[src/rtl/fixed_pri_pkg.sv]
// Shared types and helpers for the fixed-priority grant-lock stage.
package fixed_pri_pkg;

  typedef enum logic {
    IDLE   = 1'b0,
    LOCKED = 1'b1
  } lock_state_e;

  localparam int unsigned DEFAULT_N = 8;

  // Width of a binary index for n items, never below one bit.
  function automatic int unsigned clog2_min1(input int unsigned n);
    return (n <= 2) ? 1 : $clog2(n);
  endfunction

endpackage

[src/rtl/onehot_to_bin.sv]
// One-hot to binary encoder; multi-hot input yields the lowest set index
// and raises multihot_o.
module onehot_to_bin #(
  parameter int unsigned N     = 8,
  parameter int unsigned IDX_W = 3
) (
  input  logic [N-1:0]     oh_i,
  output logic [IDX_W-1:0] idx_o,
  output logic             multihot_o
);

  always_comb begin
    idx_o = '0;
    // Scan downward so the lowest set bit is the last one written.
    for (int unsigned i = N; i > 0; i--) begin
      if (oh_i[i-1]) idx_o = IDX_W'(i - 1);
    end
    multihot_o = |(oh_i & (oh_i - N'(1)));
  end

endmodule

[src/rtl/fixed_pri_grant_lock.sv]
// Holds the fixed-priority arbiter's grant for a multi-beat transaction.
// Optional beat-limit release: define GRANT_LOCK_MAXBEAT_EN.
module fixed_pri_grant_lock
  import fixed_pri_pkg::*;
#(
  parameter int unsigned N         = DEFAULT_N,
  parameter int unsigned IDX_W     = clog2_min1(N),
  parameter int unsigned MAX_BEATS = 16,
  parameter int unsigned CNT_W     = $clog2(MAX_BEATS + 1)
) (
  input  logic             clk,
  input  logic             rst,
  input  logic [N-1:0]     req,
  input  logic [N-1:0]     arb_gnt,
  input  logic [N-1:0]     req_last,
  input  logic             out_ready,
  output logic [N-1:0]     gnt,
  output logic             gnt_valid,
  output logic [IDX_W-1:0] gnt_idx,
  output logic             beat_fire,
  output logic [CNT_W-1:0] beat_cnt,
  output logic             onehot_err
);

  lock_state_e      state_q, state_d;
  logic [N-1:0]     gnt_q, gnt_d;
  logic [IDX_W-1:0] idx_q, idx_d;
  logic [CNT_W-1:0] cnt_q, cnt_d;
  logic             err_q, err_d;

  logic [IDX_W-1:0] enc_idx;
  logic             enc_multihot;
  logic             owner_req;
  logic             owner_last;
  logic             release_lock;

  onehot_to_bin #(
    .N    (N),
    .IDX_W(IDX_W)
  ) u_enc (
    .oh_i      (arb_gnt),
    .idx_o     (enc_idx),
    .multihot_o(enc_multihot)
  );

  assign owner_req  = req[idx_q];
  assign owner_last = req_last[idx_q];
  assign gnt_valid  = (state_q == LOCKED);
  assign beat_fire  = gnt_valid & owner_req & out_ready;

  always_comb begin
    state_d      = state_q;
    gnt_d        = gnt_q;
    idx_d        = idx_q;
    cnt_d        = cnt_q;
    err_d        = err_q;
    release_lock = 1'b0;

    unique case (state_q)
      IDLE: begin
        if (|arb_gnt) begin
          state_d = LOCKED;
          // Rebuild the grant from the encoded index so a multi-hot
          // arbiter output still locks exactly one requester.
          gnt_d   = N'(1) << enc_idx;
          idx_d   = enc_idx;
          cnt_d   = '0;
          if (enc_multihot) err_d = 1'b1;
        end
      end
      LOCKED: begin
        if (!owner_req) begin
          release_lock = 1'b1;
        end else if (beat_fire) begin
          cnt_d = (cnt_q == '1) ? cnt_q : cnt_q + CNT_W'(1);
          if (owner_last) begin
            release_lock = 1'b1;
          end
`ifdef GRANT_LOCK_MAXBEAT_EN
          else if (cnt_q == CNT_W'(MAX_BEATS - 1)) begin
            release_lock = 1'b1;
          end
`endif
        end
      end
      default: state_d = IDLE;
    endcase

    if (release_lock) begin
      state_d = IDLE;
      gnt_d   = '0;
      idx_d   = '0;
      cnt_d   = '0;
    end
  end

  always_ff @(posedge clk or posedge rst) begin
    if (rst) begin
      state_q <= IDLE;
      gnt_q   <= '0;
      idx_q   <= '0;
      cnt_q   <= '0;
      err_q   <= 1'b0;
    end else begin
      state_q <= state_d;
      gnt_q   <= gnt_d;
      idx_q   <= idx_d;
      cnt_q   <= cnt_d;
      err_q   <= err_d;
    end
  end

  assign gnt        = gnt_q;
  assign gnt_idx    = idx_q;
  assign beat_cnt   = cnt_q;
  assign onehot_err = err_q;

endmodule
[config.mk]
export PLATFORM = asap7
export DESIGN_NAME = fixed_pri_grant_lock
export DESIGN_NICKNAME = d
export VERILOG_FILES = /design/src/rtl/fixed_pri_pkg.sv /design/src/rtl/onehot_to_bin.sv /design/src/rtl/fixed_pri_grant_lock.sv
export SDC_FILE = /design/constraint.sdc
export NUM_CORES = 1
export LEC_CHECK = 0
export BUFFER_PORTS_ARGS = -buffer_cell BUFx2_ASAP7_75t_R
export CAP_MARGIN = 40
export CORE_ASPECT_RATIO = 0.5
export CORE_MARGIN = 2.5
export CORE_UTILIZATION = 40
export CORNER = BC
export DETAILED_ROUTE_END_ITERATION = 7
export PLACE_DENSITY = 0.71
export SETUP_SLACK_MARGIN = 50.0
export SLEW_MARGIN = 15
export SYNTH_ARGS = -nofsm -noshare
export SYNTH_HDL_FRONTEND = slang
export SYNTH_SLANG_ARGS = --single-unit
[constraint.sdc]
# times in ps, capacitances in fF
create_clock -name clk -period 600 [get_ports clk]
set_clock_uncertainty 10 [all_clocks]
set_input_delay 30 -clock clk [delete_from_list [all_inputs] [get_ports clk]]
set_output_delay 30 -clock clk [all_outputs]
set_load 5 [all_outputs]
* Word level (Yosys, flattened, before mapping)
Index checks and enable logic that the tools add are counted.
** Word-level totals
- Logic and storage cells :: 56
- Register bits after elaboration :: 18
- Output and inout bits :: 19
- Input bits :: 27
** Operators by class
- Multiplexer cells :: 31
- Shift-type cells :: 1
- $lt $le $gt $ge :: 1
- Bitwise logic cells :: 4
- Reduce and logical (&&, ||, !) cells :: 6
- Eq/ne operators :: 6
- $add $sub $neg :: 2
** Operators with widths (number)
- $mux W3 :: 11
- $mux W5 :: 5
- $mux W8 :: 3
- $reduce_or A8 Y1 :: 2
- $pmux W5 S2 :: 1
- $mux W1 :: 9
- $and A8 B8 Y8 :: 1
- $shl A1 B3 Y8 const A :: 1
- $sub A8 B1 Y8 const B :: 1
- $bmux W1 S3 :: 2
- $ne A3 B3 Y1 const B :: 2
- $add A5 B1 Y5 const B :: 1
- $eq A5 B5 Y1 const B :: 1
- $lt A3 B4 Y1 const B :: 1
- $reduce_and A4 Y1 :: 1
- $ne A3 B1 Y1 const B :: 1
- $ne A3 B2 Y1 const B :: 1
- $reduce_and A3 Y1 :: 1
- $and A1 B1 Y1 :: 2
- $ne A2 B1 Y1 const B :: 1
- $reduce_and A2 Y1 :: 1
- $reduce_bool A2 Y1 :: 1
- $not A1 Y1 :: 1

* Longest topological paths before layout
Gate-level depths: netlist of run 1.
- Word-level depth :: 12
- Depth in mapped cells :: 8
- Gate-level depth less buffers :: 6

* By module
Synthesis of run 1 repeated with hierarchy kept, for this count alone.
** Unflattened totals
- Cells, all modules :: 157
- Area, all modules :: 19.071 um2
** By module, submodules not included
- fixed_pri_grant_lock :: instances 1, sequential area each 6.823 um2, cells each 133, area an instance 16.927 um2
- onehot_to_bin :: instances 1, sequential area each 0.000 um2, cells each 24, area an instance 2.143 um2

* Worst setup path after synthesis of run 1
Ideal clock, no wire load.
- Path type :: reg2reg
- Start point :: register idx_q[0] (netlist: gnt_idx[0])
- End point :: register idx_q[0] (netlist: gnt_idx[0])
- Data required time :: 575.0 ps
- Path buffers :: 1
- Period minus slack after synthesis :: 219.8 ps
- Stages on the path, launching flop included :: 8
- Arrival :: 194.8 ps
- Slack :: 380.2 ps
- Cell sequence :: DFFASRHQNx1 -> INVx1 -> NAND2x1 -> OA22x2 -> AND3x4 -> AO21x2 -> BUFx6f -> AO32x1
** Between the ends
- Longest elaborated chain between the ends :: 9
** RTL lines
- start, declared :: line fixed_pri_grant_lock.sv:27 : logic [IDX_W-1:0] idx_q, idx_d;
- start signal, assigned :: line fixed_pri_grant_lock.sv:107 : idx_q <= idx_d;
- $bmux W1 S3 :: line fixed_pri_grant_lock.sv:46 : assign owner_req = req[idx_q];
- $mux W1 (not written as such) :: line fixed_pri_grant_lock.sv:46
- $and A1 B1 Y1 (2 in a row) :: line fixed_pri_grant_lock.sv:49 : assign beat_fire = gnt_valid & owner_req & out_ready;
- $mux W1 :: line fixed_pri_grant_lock.sv:74 : end else if (beat_fire) begin
- $mux W1 * :: line fixed_pri_grant_lock.sv:72 : if (!owner_req) begin
- $mux W1 * :: line fixed_pri_grant_lock.sv:59 : unique case (state_q)
- $ne A2 B1 Y1 (no source line) or $reduce_bool A2 Y1 (tied branches)
- $reduce_and A2 Y1 (no source line)
Every way passes the cells marked *; elsewhere a longest branch is shown, timed or not. The select of a mux whose other input is x is not followed.
A chain may end at the register's enable or synchronous reset.

* Final worst setup path of run 1
- Start point :: register idx_q[1] (netlist: gnt_idx[1])
- End point :: output port beat_fire
** Between the ends
- Longest elaborated chain between the ends :: 4
** RTL lines
- $bmux W1 S3 :: line fixed_pri_grant_lock.sv:46
- $mux W1 (not written as such) :: line fixed_pri_grant_lock.sv:46
- $and A1 B1 Y1 (2 in a row) :: line fixed_pri_grant_lock.sv:49
- end, declared :: line fixed_pri_grant_lock.sv:20 : output logic beat_fire,
Every way passes these cells. The select of a mux whose other input is x is not followed.

==> metrics.md, run 1 <==
| Metric | Value |
|---|---|
| Status | `finished clean` |
| Final net count | `238` |
| H-tree depth | `1` |
| Top Metal Used | `M5` |
| Routed wl M4 | `49 µm` |
| Vias per cell | `6.537` |
| IO Pins | `46` |
| Gr ovfl total | `0` |
| Critical path data required time | `560 ps` |
| Fin. Hold Viols | `0` |
| Fin crit share | `0.4501` |
| Post-route minimum period | `270.1 ps` |
| CP Capture Type | `primary output` |
| Yosys top cell area share | `0.3668` |
| Worst-Margin Slew | `112.2 ps` |
| First-pass GRT wire length | `715 µm` |
| DRT antenna net count | `0` |
| Total GRT Usage | `0.03810` |
| M2 Wirelength | `159 µm` |
| Tot Pwr | `0.1606 mW` |
| Slew Limit Fails | `0` |
| Yosys cell types | `32` |
| DRT Pass-1 Iters | `2` |
| DR DRC count | `0` |
| Skew-Pair Late Insertion Delay | `34 ps` |
| Worst hold path class | `in2reg` |
| Reg2reg end | `beat_cnt[3]` |
| Hold Path Depth | `2` |
| Slowest CP cell | `DFFASRHQNx1` |
| Initial DRC count | `46` |
| Die height | `9.822 µm` |
| Clk root buf | `BUFx2` |
| Maxcap violations | `0` |
| WL M3 | `212 µm` |
| Vias in the first global route | `1494` |
| DIE AREA | `143.8 µm²` |
| Area Overhead vs Synth | `26.33%` |
| RSZ-0062 raised after global routing | `false` |
| Setup violations, final | `0` |
| Buffer count from post-CTS setup fixing | `0` |
| Synthesized cell area | `18.60 µm²` |
| CP Data Arrival Time | `230 ps` |
| CP peak stage delay | `69 ps` |
| Worst r2r path cells | `6` |
| CTS resizes | `0` |
| Std-Cell Rows | `17` |
| Post-synth top area cell | `DFFASRHQNx1` |
| Clock sinks | `18` |
| Max Freq | `3.703 GHz` |
| Hold Path Origin | `arb_gnt[2]` |
| CTS tree | `done` |
| Synthesized area per cell | `0.1257 µm²` |
| Total power per unit cell area | `6833 nW/µm²` |
| Fraction of layout cells with a size suffix above 1 | `0.4238` |
| Clk slew on worst S/H paths | `24 ps` |
| FF+latch count, synth | `18` |
| Largest net degree at the start of global routing | `19` |
| Post-Syn Instances | `148` |
| Core area | `43.87 µm²` |
| DR vias | `1595` |
| Util after Layout | `0.5357` |
| Relative slew margins | `0.6492` |
| Die extent in x | `14.64 µm` |
| DR WL/cell | `1.906 µm` |
| Crit path max fanout | `8` |
| Startpoint types | `flip-flop` |
| Worst path most repeated cell | `AND2x2` |
| RD Place Congestion | `0.5607` |
| Starting Density | `0.4241` |
| CTS max path bufs | `2` |
| Most common cell after layout, fill and taps aside | `BUFx2` |
| Min setup slack post-route | `329.9 ps` |
| Cell Chain, Critical Path | `AND2x2 -> AO21x1 -> OA22x2 -> AND3x4 -> AND2x2 -> BUFx2` |
| VDD IR-drop max | `2.307 mV` |
| Port Buffers | `45` |
| Antenna cell count | `0` |
| Pre-CTS WS | `371.1 ps` |
| Worst hold endpoint | `gnt[2]` |
| Detailed Route WL | `465 µm` |
| Ranking of synthesized cells by area | `DFFASRHQNx1, INVx1, AO32x1` |
| Pleak | `12.41 nW` |
| Ys Warns | `1` |
| Crit path kind | `reg2out` |
| Setup TNS | `0 ps` |
| Inserted Clock Buffers | `3` |
| Seq/Total Area, Yosys | `0.3668` |
| R2r setup slk | `365 ps` |
| Hold_buf cts | `0` |
| Reg-to-reg critical path startpoint | `gnt_valid` |
| Commonest non-fill, non-tap cells in the layout | `BUFx2, INVx1, DFFASRHQNx1, TIEHIx1, AND2x2` |
| Dpl hpwl | `390.6 µm` |
routing by layer:
| layer | vias up | global-route usage |
|---|---|---|
| M1 | 620 | - |
| M2 | 841 | 0.07549 |
| M3 | 101 | 0.07209 |
| M4 | 33 | 0.01756 |
| M5 | 0 | 0.02185 |
| M6 | 0 | 0 |
| M7 | - | 0 |
state kept, by name (all words and copies together) (netlist names):
register and count:
gnt_idx 3, beat_cnt 5, gnt_valid 1, gnt 8, onehot_err 1
critical path: cells and delay by family, from the launching register on:
family	cells	cell delay, ps
flip-flops	1	69
AO/OA/AOI/OAI	2	38
buffers and inverters	1	18
AND/OR/NAND/NOR	3	68
logic make-up (layout without fill, tap and decap cells):
family	count (synthesis)	in the layout	synth area share
and+or+nand+nor	51	51	0.2633
adders and majority gates	1	1	0.007053
buffers and inverters	35	80	0.1050
AOI/OAI and AO/OA	42	42	0.2555
DFF	18	18	0.3668
other	1	18	0.002351
area by class of cell:
type | count | area (µm²)
fill | 256 | 20.37
multi-input combinational | 94 | 9.783
sequential | 18 | 6.823
timing repair buffer | 45 | 3.281
inverter | 31 | 1.443
tap | 34 | 0.9914
tie | 18 | 0.7873
clock buffer | 4 | 0.3937
per-stage QoR:
step	instances	hold WS (ps)	area, µm²
after floorplan	165	25.36	19.35
after global placement	240	36.20	23.11
after detailed placement	240	36.39	23.11
after CTS	244	6.044	23.50
after global routing	244	7.128	23.50
final	244	6.378	23.50
report_power, final:
group          total, mW  internal (mW)  leakage, nW  switching [mW]
clock network     0.0290         0.0143        0.283          0.0147
logic             0.0809         0.0366         10.2          0.0444
registers         0.0507         0.0394         1.88          0.0113
total              0.161         0.0902         12.4          0.0704
Yosys cell counts, drive strengths merged:
cell type,count
AND2,13
AND3,5
AND4,5
AND5,1
AO21,13
AO211,1
AO221,3
AO222,1
AO32,10
BUF,4
DFFASRHQN,18
INV,31
MAJ,1
NAND2,8
NOR2,7
OA21,7
OA211,3
OA22,2
OAI21,2
OR2,5
OR3,4
OR4,2
OR5,1
TIEHI,1
worst max path at each step:
stage | startpoint | to | slack [ps] | depth (start not counted)
floorplan | gnt_idx[0] | gnt_idx[0] | 380 | 7
global placement | gnt_valid | beat_cnt[3] | 370 | 6
detailed placement | gnt_idx[1] | beat_fire | 371 | 6
CTS | gnt_idx[1] | beat_fire | 332 | 6
global route | gnt_idx[1] | beat_fire | 325 | 6
finish | gnt_idx[1] | beat_fire | 330 | 6
Note: power is estimated with default switching activity, not from simulation.
==> inputs of run 2 (changes only) <==
==> constraint.sdc (replaced) <==
# times in ps, capacitances in fF
create_clock -name clk -period 280 [get_ports clk]
set_clock_uncertainty 10 [all_clocks]
set_input_delay 14 -clock clk [delete_from_list [all_inputs] [get_ports clk]]
set_output_delay 14 -clock clk [all_outputs]
set_load 5 [all_outputs]
==> run 2 against run 1 <==
Sequential power rose by 92%. Final area rose by 5.7%. Largest power group unchanged. Count of clock-buffer cells in the layout did not move. Largest cell class unchanged.
==> metrics.md, run 2 (synthesis gave the netlist of run 1 again) <==
| Metric | Value |
|---|---|
| Min setup slack post-route | `51.21 ps (-278.7 ps)` |
| DR WL/cell | `1.911 µm (+0.27%)` |
| Crit path max fanout | `6 (-2)` |
| Setup violations, final | `0 (unchanged)` |
| Inserted Clock Buffers | `3 (unchanged)` |
| Die height | `9.822 µm (unchanged)` |
| Cell Chain, Critical Path | `BUFx6f -> INVx6 -> AO21x1 -> OA22x2 -> AND3x4 -> AND2x4 -> BUFx6f` |
| Total power per unit cell area | `14930 nW/µm² (+120%)` |
| DIE AREA | `143.8 µm² (unchanged)` |
| DR vias | `1652 (+3.6%)` |
| Clock sinks | `18 (unchanged)` |
| Detailed Route WL | `493 µm (+6.0%)` |
| Max reg flops | `8 (unchanged)` |
| Pre-CTS WS | `53.23 ps (-317.9 ps)` |
| Worst hold path class | `in2reg` |
| Top cell family by delay on the critical path | `flip-flops` |
| Area Overhead vs Synth | `33.54%` |
| DRT antenna net count | `0 (unchanged)` |
| Starting Density | `0.4241 (unchanged)` |
| Pleak | `13.84 nW (+11%)` |
| Worst path most repeated cell | `BUFx6f` |
| Slowest CP cell | `DFFASRHQNx1` |
| Maxcap violations | `0 (unchanged)` |
| Relative slew margins | `0.6537 (+0.004431)` |
| Initial DRC count | `35 (-24%)` |
| CTS tree | `done` |
| Antenna cell count | `0 (unchanged)` |
| M2 Wirelength | `175 µm (+10%)` |
| Crit path buffers/inverters | `3 (+2)` |
| Worst-Margin Slew | `110.8 ps (-1.418 ps)` |
| Vias in the first global route | `1564 (+4.7%)` |
| Util after Layout | `0.5663 (+0.03058)` |
| Fraction of layout cells with a size suffix above 1 | `0.4598 (+0.03601)` |
| Clk root buf | `BUFx2` |
| Most common cell after layout, fill and taps aside | `BUFx2` |
| Routed wl M4 | `39 µm (-20%)` |
| Status | `finished clean` |
| Max Freq | `4.371 GHz` |
| VDD IR-drop max | `3.926 mV (+70%)` |
| RSZ-0062 raised after global routing | `true` |
| Post-route minimum period | `228.8 ps` |
| Port Buffers | `45 (unchanged)` |
| Tot Pwr | `0.3709 mW (+130%)` |
| R2r setup slk | `52 ps (-313 ps)` |
| CP peak stage delay | `57 ps (-12 ps)` |
| Fin crit share | `0.8171` |
| Core area | `43.87 µm² (unchanged)` |
| DRT Pass-1 Iters | `4 (+2)` |
| Std-Cell Rows | `17 (unchanged)` |
| # fillers | `258 (+0.78%)` |
| Largest net degree at the start of global routing | `19 (unchanged)` |
| WL M3 | `239 µm (+13%)` |
| H-tree depth | `1 (unchanged)` |
| CTS max path bufs | `2 (unchanged)` |
| Die extent in x | `14.64 µm (unchanged)` |
| Setup TNS | `0 ps (unchanged)` |
| Gr ovfl total | `0 (unchanged)` |
| Startpoint types | `flip-flop` |
| Dpl hpwl | `385.7 µm (-1.3%)` |
| First-pass GRT wire length | `756 µm (+5.7%)` |
| Total GRT Usage | `0.04042 (+0.002320)` |
| Crit path kind | `reg2out` |
| Vias per cell | `6.403 (-2.0%)` |
| IO Pins | `46 (unchanged)` |
| Fin. Hold Viols | `0 (unchanged)` |
| CP Data Arrival Time | `205 ps (-25 ps)` |
| Slew Limit Fails | `0 (unchanged)` |
| Skew-Pair Late Insertion Delay | `34 ps (about the same)` |
| Final net count | `252 (+5.9%)` |
| CP Capture Type | `primary output` |
| Clk slew on worst S/H paths | `24 ps (about the same)` |
| Critical path data required time | `256 ps (-304 ps)` |
| RD Place Congestion | `0.5413 (-3.5%)` |
| DR DRC count | `0 (unchanged)` |
| Commonest non-fill, non-tap cells in the layout | `BUFx2, INVx1, DFFASRHQNx1, TIEHIx1` |
-- run 2: cell types whose count changed in the layout (fill, tap and decap cells not counted), sizes merged --
cell,before,now
BUF,49,62
AO21,13,14
-- run 2: report_power, final --
part	internal (mW)	leakage [nW]	switching [mW]
Sequential	0.0843	1.88	0.0132
Clock	0.0306	0.283	0.0318
Combinational	0.0977	11.7	0.113
Total	0.213	13.8	0.158
-- run 2: per-stage QoR --
step | hold slack [ps] | instances | instance area [µm²]
6_report | 1.926 | 258 | 24.84
4_1_cts | 1.026 | 256 | 24.65
3_3_place_gp | 28.29 | 241 | 23.20
3_5_place_dp | 29.14 | 241 | 23.20
5_1_grt | 1.680 | 258 | 24.84
2_1_floorplan | 9.357 | 165 | 19.35
-- run 2: layout make-up --
class	instances	area, µm²	area share
clock buffers	4	0.3937	0.01585
inverters	31	1.443	0.05810
multi-input cells	95	9.944	0.4002
flip-flops and latches	18	6.823	0.2746
well taps	34	0.9914	0.03991
tie cells	18	0.7873	0.03169
repair buffers	58	4.461	0.1796
-- run 2: tightest hold or removal path, stage by stage --
cell and delay [ps]:
BUFx2 10, BUFx2 17, AO32x1 19
-- run 2: metal layers --
| layer | share of wire | GRT usage | vias to the layer above |
|---|---|---|---|
| M1 | - | - | 650 |
| M2 | 0.35 | 0.07922 | 868 |
| M3 | 0.48 | 0.07961 | 98 |
| M4 | 0.079 | 0.01482 | 36 |
| M5 | 0.079 | 0.02381 | 0 |
| M6 | 0 | 0 | 0 |
| M7 | 0 | 0 | - |
-- run 2: final timing paths --
path                             from           to  cells past startpoint
max                        gnt_idx[1]    beat_fire                      7
min                        arb_gnt[2]       gnt[2]                      3
max reg2reg                gnt_idx[1]  beat_cnt[3]                      8
min reg2reg                    gnt[6]       gnt[6]                      2
max in group asynchronous         rst   gnt_idx[2]                      3
min in group asynchronous         rst   onehot_err                      3
-- run 2: timing repair --
action	CTS	global route
pin swaps	2	6
hold endpoints to repair	24	0
gates resized for setup	4	1
gates cloned	0	1
setup endpoints to repair	1	14
setup buffers	5	1
hold buffers	6	0
==> inputs of run 3 (changes only) <==
--- a/config.mk
+++ b/config.mk
@@ -5,6 +5,7 @@
 export SDC_FILE = /design/constraint.sdc
 export NUM_CORES = 1
 export LEC_CHECK = 0
+export ABC_AREA = 1
 export BUFFER_PORTS_ARGS = -buffer_cell BUFx2_ASAP7_75t_R
 export CAP_MARGIN = 40
 export CORE_ASPECT_RATIO = 0.5
@@ -12,7 +13,7 @@
 export CORE_UTILIZATION = 40
 export CORNER = BC
 export DETAILED_ROUTE_END_ITERATION = 7
-export PLACE_DENSITY = 0.71
+export PLACE_DENSITY = 0.69
 export SETUP_SLACK_MARGIN = 50.0
 export SLEW_MARGIN = 15
 export SYNTH_ARGS = -nofsm -noshare
==> constraint.sdc (replaced) <==
# times in ps, capacitances in fF
create_clock -name clk -period 215 [get_ports clk]
set_clock_uncertainty 10 [all_clocks]
set_input_delay 10.75 -clock clk [delete_from_list [all_inputs] [get_ports clk]]
set_output_delay 10.75 -clock clk [all_outputs]
set_load 5 [all_outputs]
==> run 3 against run 2 <==
The flow now finishes with violations (setup timing). First-iteration DRC count decreased by 31%. Sequential share of layout area fell by 6.7 points. Sequential cell count is the same. Register-to-register slack got worse by 61 ps. Wire length rose by 13%. Final area is 32% higher. Sequential power up 38%. Area after synthesis up 28%. Worst hold slack worse by 1.9 ps. Critical path type unchanged.
==> metrics.md, run 3 <==
| Metric | Value |
|---|---|
| FF+latch count, synth | `18 (unchanged)` |
| Failing checks | `setup timing` |
| Startpoint types | `flip-flop` |
| DRT antenna net count | `0 (unchanged)` |
| Synthesized area per cell | `0.1209 µm² (-3.8%)` |
| Post-synth top area cell | `DFFASRHQNx1` |
| Total power per unit cell area | `25150 nW/µm² (+68%)` |
| Initial DRC count | `24 (-31%)` |
| Port Buffers | `45 (unchanged)` |
| Antenna cell count | `0 (unchanged)` |
| Slew Limit Fails | `0 (unchanged)` |
| Inserted Clock Buffers | `3 (unchanged)` |
| Worst hold path class | `in2async` |
| Most common cell after layout, fill and taps aside | `BUFx2` |
| GR peak layer | `M2` |
| Area Overhead vs Synth | `38.13%` |
| Clk slew on worst S/H paths | `16 ps (-8 ps)` |
| Core area | `55.68 µm² (+27%)` |
| Predominant post-synthesis flop cell | `DFFASRHQNx1` |
| CTS tree | `done` |
| Std-Cell Rows | `19 (+2)` |
| Worst path most repeated cell | `BUFx6f` |
| DR WL/cell | `1.685 µm (-12%)` |
| Synthesized cell area | `23.82 µm² (+28%)` |
| DR DRC count | `0 (unchanged)` |
| Vias per cell | `5.758 (-10%)` |
| CP Data Arrival Time | `206 ps (+2 ps)` |
| Max reg flops | `8 (unchanged)` |
| Max Freq | `4.403 GHz` |
| M2 Usage GRT | `0.09051 (+0.01129)` |
| DRT Pass-1 Iters | `3 (-1)` |
| Setup violations, final | `17 (+17)` |
| Die height | `10.46 µm (+6.5%)` |
| Seq/Total Area, Yosys | `0.2864 (-0.08036)` |
| Vias in the first global route | `1811 (+16%)` |
| Placed Instances | `305 (+27%)` |
| Cell Chain, Critical Path | `BUFx6f -> OAI21x1 -> NOR2x1 -> INVx2 -> AOI21x1 -> OAI21x1 -> BUFx6f -> NOR2x2 -> BUFx6f` |
| Largest net degree at the start of global routing | `19 (unchanged)` |
| Slowest CP cell | `DFFASRHQNx1` |
| Dpl hpwl | `463.2 µm (+20%)` |
| Skew-Pair Late Insertion Delay | `38 ps (+4 ps)` |
| Ranking of synthesized cells by area | `DFFASRHQNx1, OAI21x1, NAND2x1` |
| RD Place Congestion | `0.5134 (-5.2%)` |
| Detailed Route WL | `556 µm (+13%)` |
| Crit path buffers/inverters | `4 (+1)` |
| Commonest non-fill, non-tap cells in the layout | `BUFx2, INVx1, OAI21x1` |
| Crit path max fanout | `5 (-1)` |
| Gr ovfl total | `0 (unchanged)` |
| Yosys cell types | `28 (-13%)` |
| CP peak stage delay | `56 ps (about the same)` |
| RSZ-0062 raised after global routing | `true` |
| Pleak | `19.59 nW (+42%)` |
| Routed wl M4 | `60 µm (+54%)` |
| H-tree depth | `1 (unchanged)` |
| Crit path kind | `reg2out` |
| DR vias | `1900 (+15%)` |
| Total GRT Usage | `0.04075 (+0.0003279)` |
| Setup TNS | `-104.3 ps (-104.3 ps)` |
| Relative slew margins | `0.6415 (-0.01217)` |
| Tot Pwr | `0.8278 mW (+120%)` |
| M2 Wirelength | `221 µm (+26%)` |
| Critical path data required time | `194 ps (-62 ps)` |
| VDD IR-drop max | `11.10 mV (+180%)` |
| Pre-CTS WS | `0.8228 ps (-52.41 ps)` |
| CTS max path bufs | `2 (unchanged)` |
| Ys Warns | `1 (unchanged)` |
| Synth cell count leaders | `INVx1, NAND2x1, OAI21x1` |
| Post-route minimum period | `227.1 ps` |
| Clk root buf | `BUFx4` |
| Min setup slack post-route | `-12.13 ps (-63.33 ps)` |
| WL M3 | `252 µm (+5.4%)` |
| Top cell family by delay on the critical path | `buffers and inverters` |
| Most frequent cell after synthesis | `INVx1` |
| GRT M4 Usage | `0.01949 (+0.004672)` |
| DP Area | `30.01 µm² (+29%)` |
| Async S/R FF share, synth | `1.000 (unchanged)` |
| Yosys top cell area share | `0.2864 (-0.08036)` |
| Status | `finished, violations left` |
| Fin crit share | `1.056` |
| Hold_ws | `0.009007 ps (-1.917 ps)` |
| First-pass GRT wire length | `888 µm (+17%)` |
| CP Capture Type | `primary output` |
| Starting Density | `0.4279 (+0.003804)` |
| Cell area after layout | `32.91 µm² (+32%)` |
| Final cell count without fillers | `330 (+28%)` |
| Worst-Margin Slew | `114.7 ps (+3.893 ps)` |
| Die extent in x | `15.91 µm (+8.7%)` |
| Fraction of layout cells with a size suffix above 1 | `0.4144 (-0.04544)` |
| Post-Syn Instances | `197 (+33%)` |
| Maxcap violations | `0 (unchanged)` |
| DIE AREA | `166.4 µm² (+16%)` |
| Clock sinks | `18 (unchanged)` |
| Final net count | `320 (+27%)` |
| IO Pins | `46 (unchanged)` |
| Fin. Hold Viols | `0 (unchanged)` |
| GR Util M3 | `0.07586 (-0.003743)` |
| Util after Layout | `0.5910 (+0.02469)` |
run 3: cell type report:
cell class	instances	area (µm²)
sequential	18	6.823
timing repair buffer	79	6.751
tap	38	1.108
multi-input combinational	131	14.86
inverter	42	2.100
clock buffer	4	0.4811
fill	320	22.77
tie	18	0.7873
run 3: final timing paths:
path	slack [ps]	startpoint	endpoint	depth (start not counted)
setup / recovery	-12	gnt_idx[1]	beat_fire	9
hold / removal	0.009	rst	beat_cnt[3]	3
setup reg to reg	-8	gnt_idx[1]	gnt[6]	10
hold reg to reg	28	onehot_err	onehot_err	1
max in group asynchronous	178	rst	gnt_valid	3
min in group clk	4	arb_gnt[3]	gnt[6]	5
run 3: cell families after synthesis:
| logic type | count (synthesis) | synth area share |
|---|---|---|
| other | 1 | 0.001836 |
| buffers and inverters | 47 | 0.1163 |
| AND/OR/NAND/NOR | 83 | 0.3574 |
| XOR/XNOR | 3 | 0.02020 |
| AO/OA/AOI/OAI | 45 | 0.2179 |
| flip-flops | 18 | 0.2864 |
run 3: power by group:
| group | switching (mW) | leakage (nW) | internal, mW |
|---|---|---|---|
| clock network | 0.0424 | 0.381 | 0.0543 |
| logic | 0.352 | 17.3 | 0.243 |
| registers | 0.0150 | 1.89 | 0.120 |
| total | 0.410 | 19.6 | 0.418 |
run 3: per-layer routing:
metal / part of all wire / up-vias
M1: - / 780
M2: 0.40 / 1006
M3: 0.45 / 87
M4: 0.11 / 27
M5: 0.038 / 0
M6: 0 / 0
M7: 0 / -
run 3: what timing repair did:
| item | 4_1_cts | 5_1_grt |
|---|---|---|
| pin swaps | 4 | 11 |
| gates resized for setup | 5 | 13 |
| setup buffers | 7 | 4 |
| hold buffers | 8 | 0 |
| setup endpoints to repair | 18 | 20 |
| cloned | 1 | 1 |
| hold endpoints to repair | 24 | 0 |
run 3: worst reg2reg max path, stage by stage, from the launching register on:
cell and delay [ps]:
DFFASRHQNx1 56, BUFx6f 22, OAI21x1 11, NOR2x1 12
BUFx3 16, OAI21x1 12, AOI21x1 15, AO21x2 25
BUFx6f 18, NAND2x1 13, OAI21x1 9
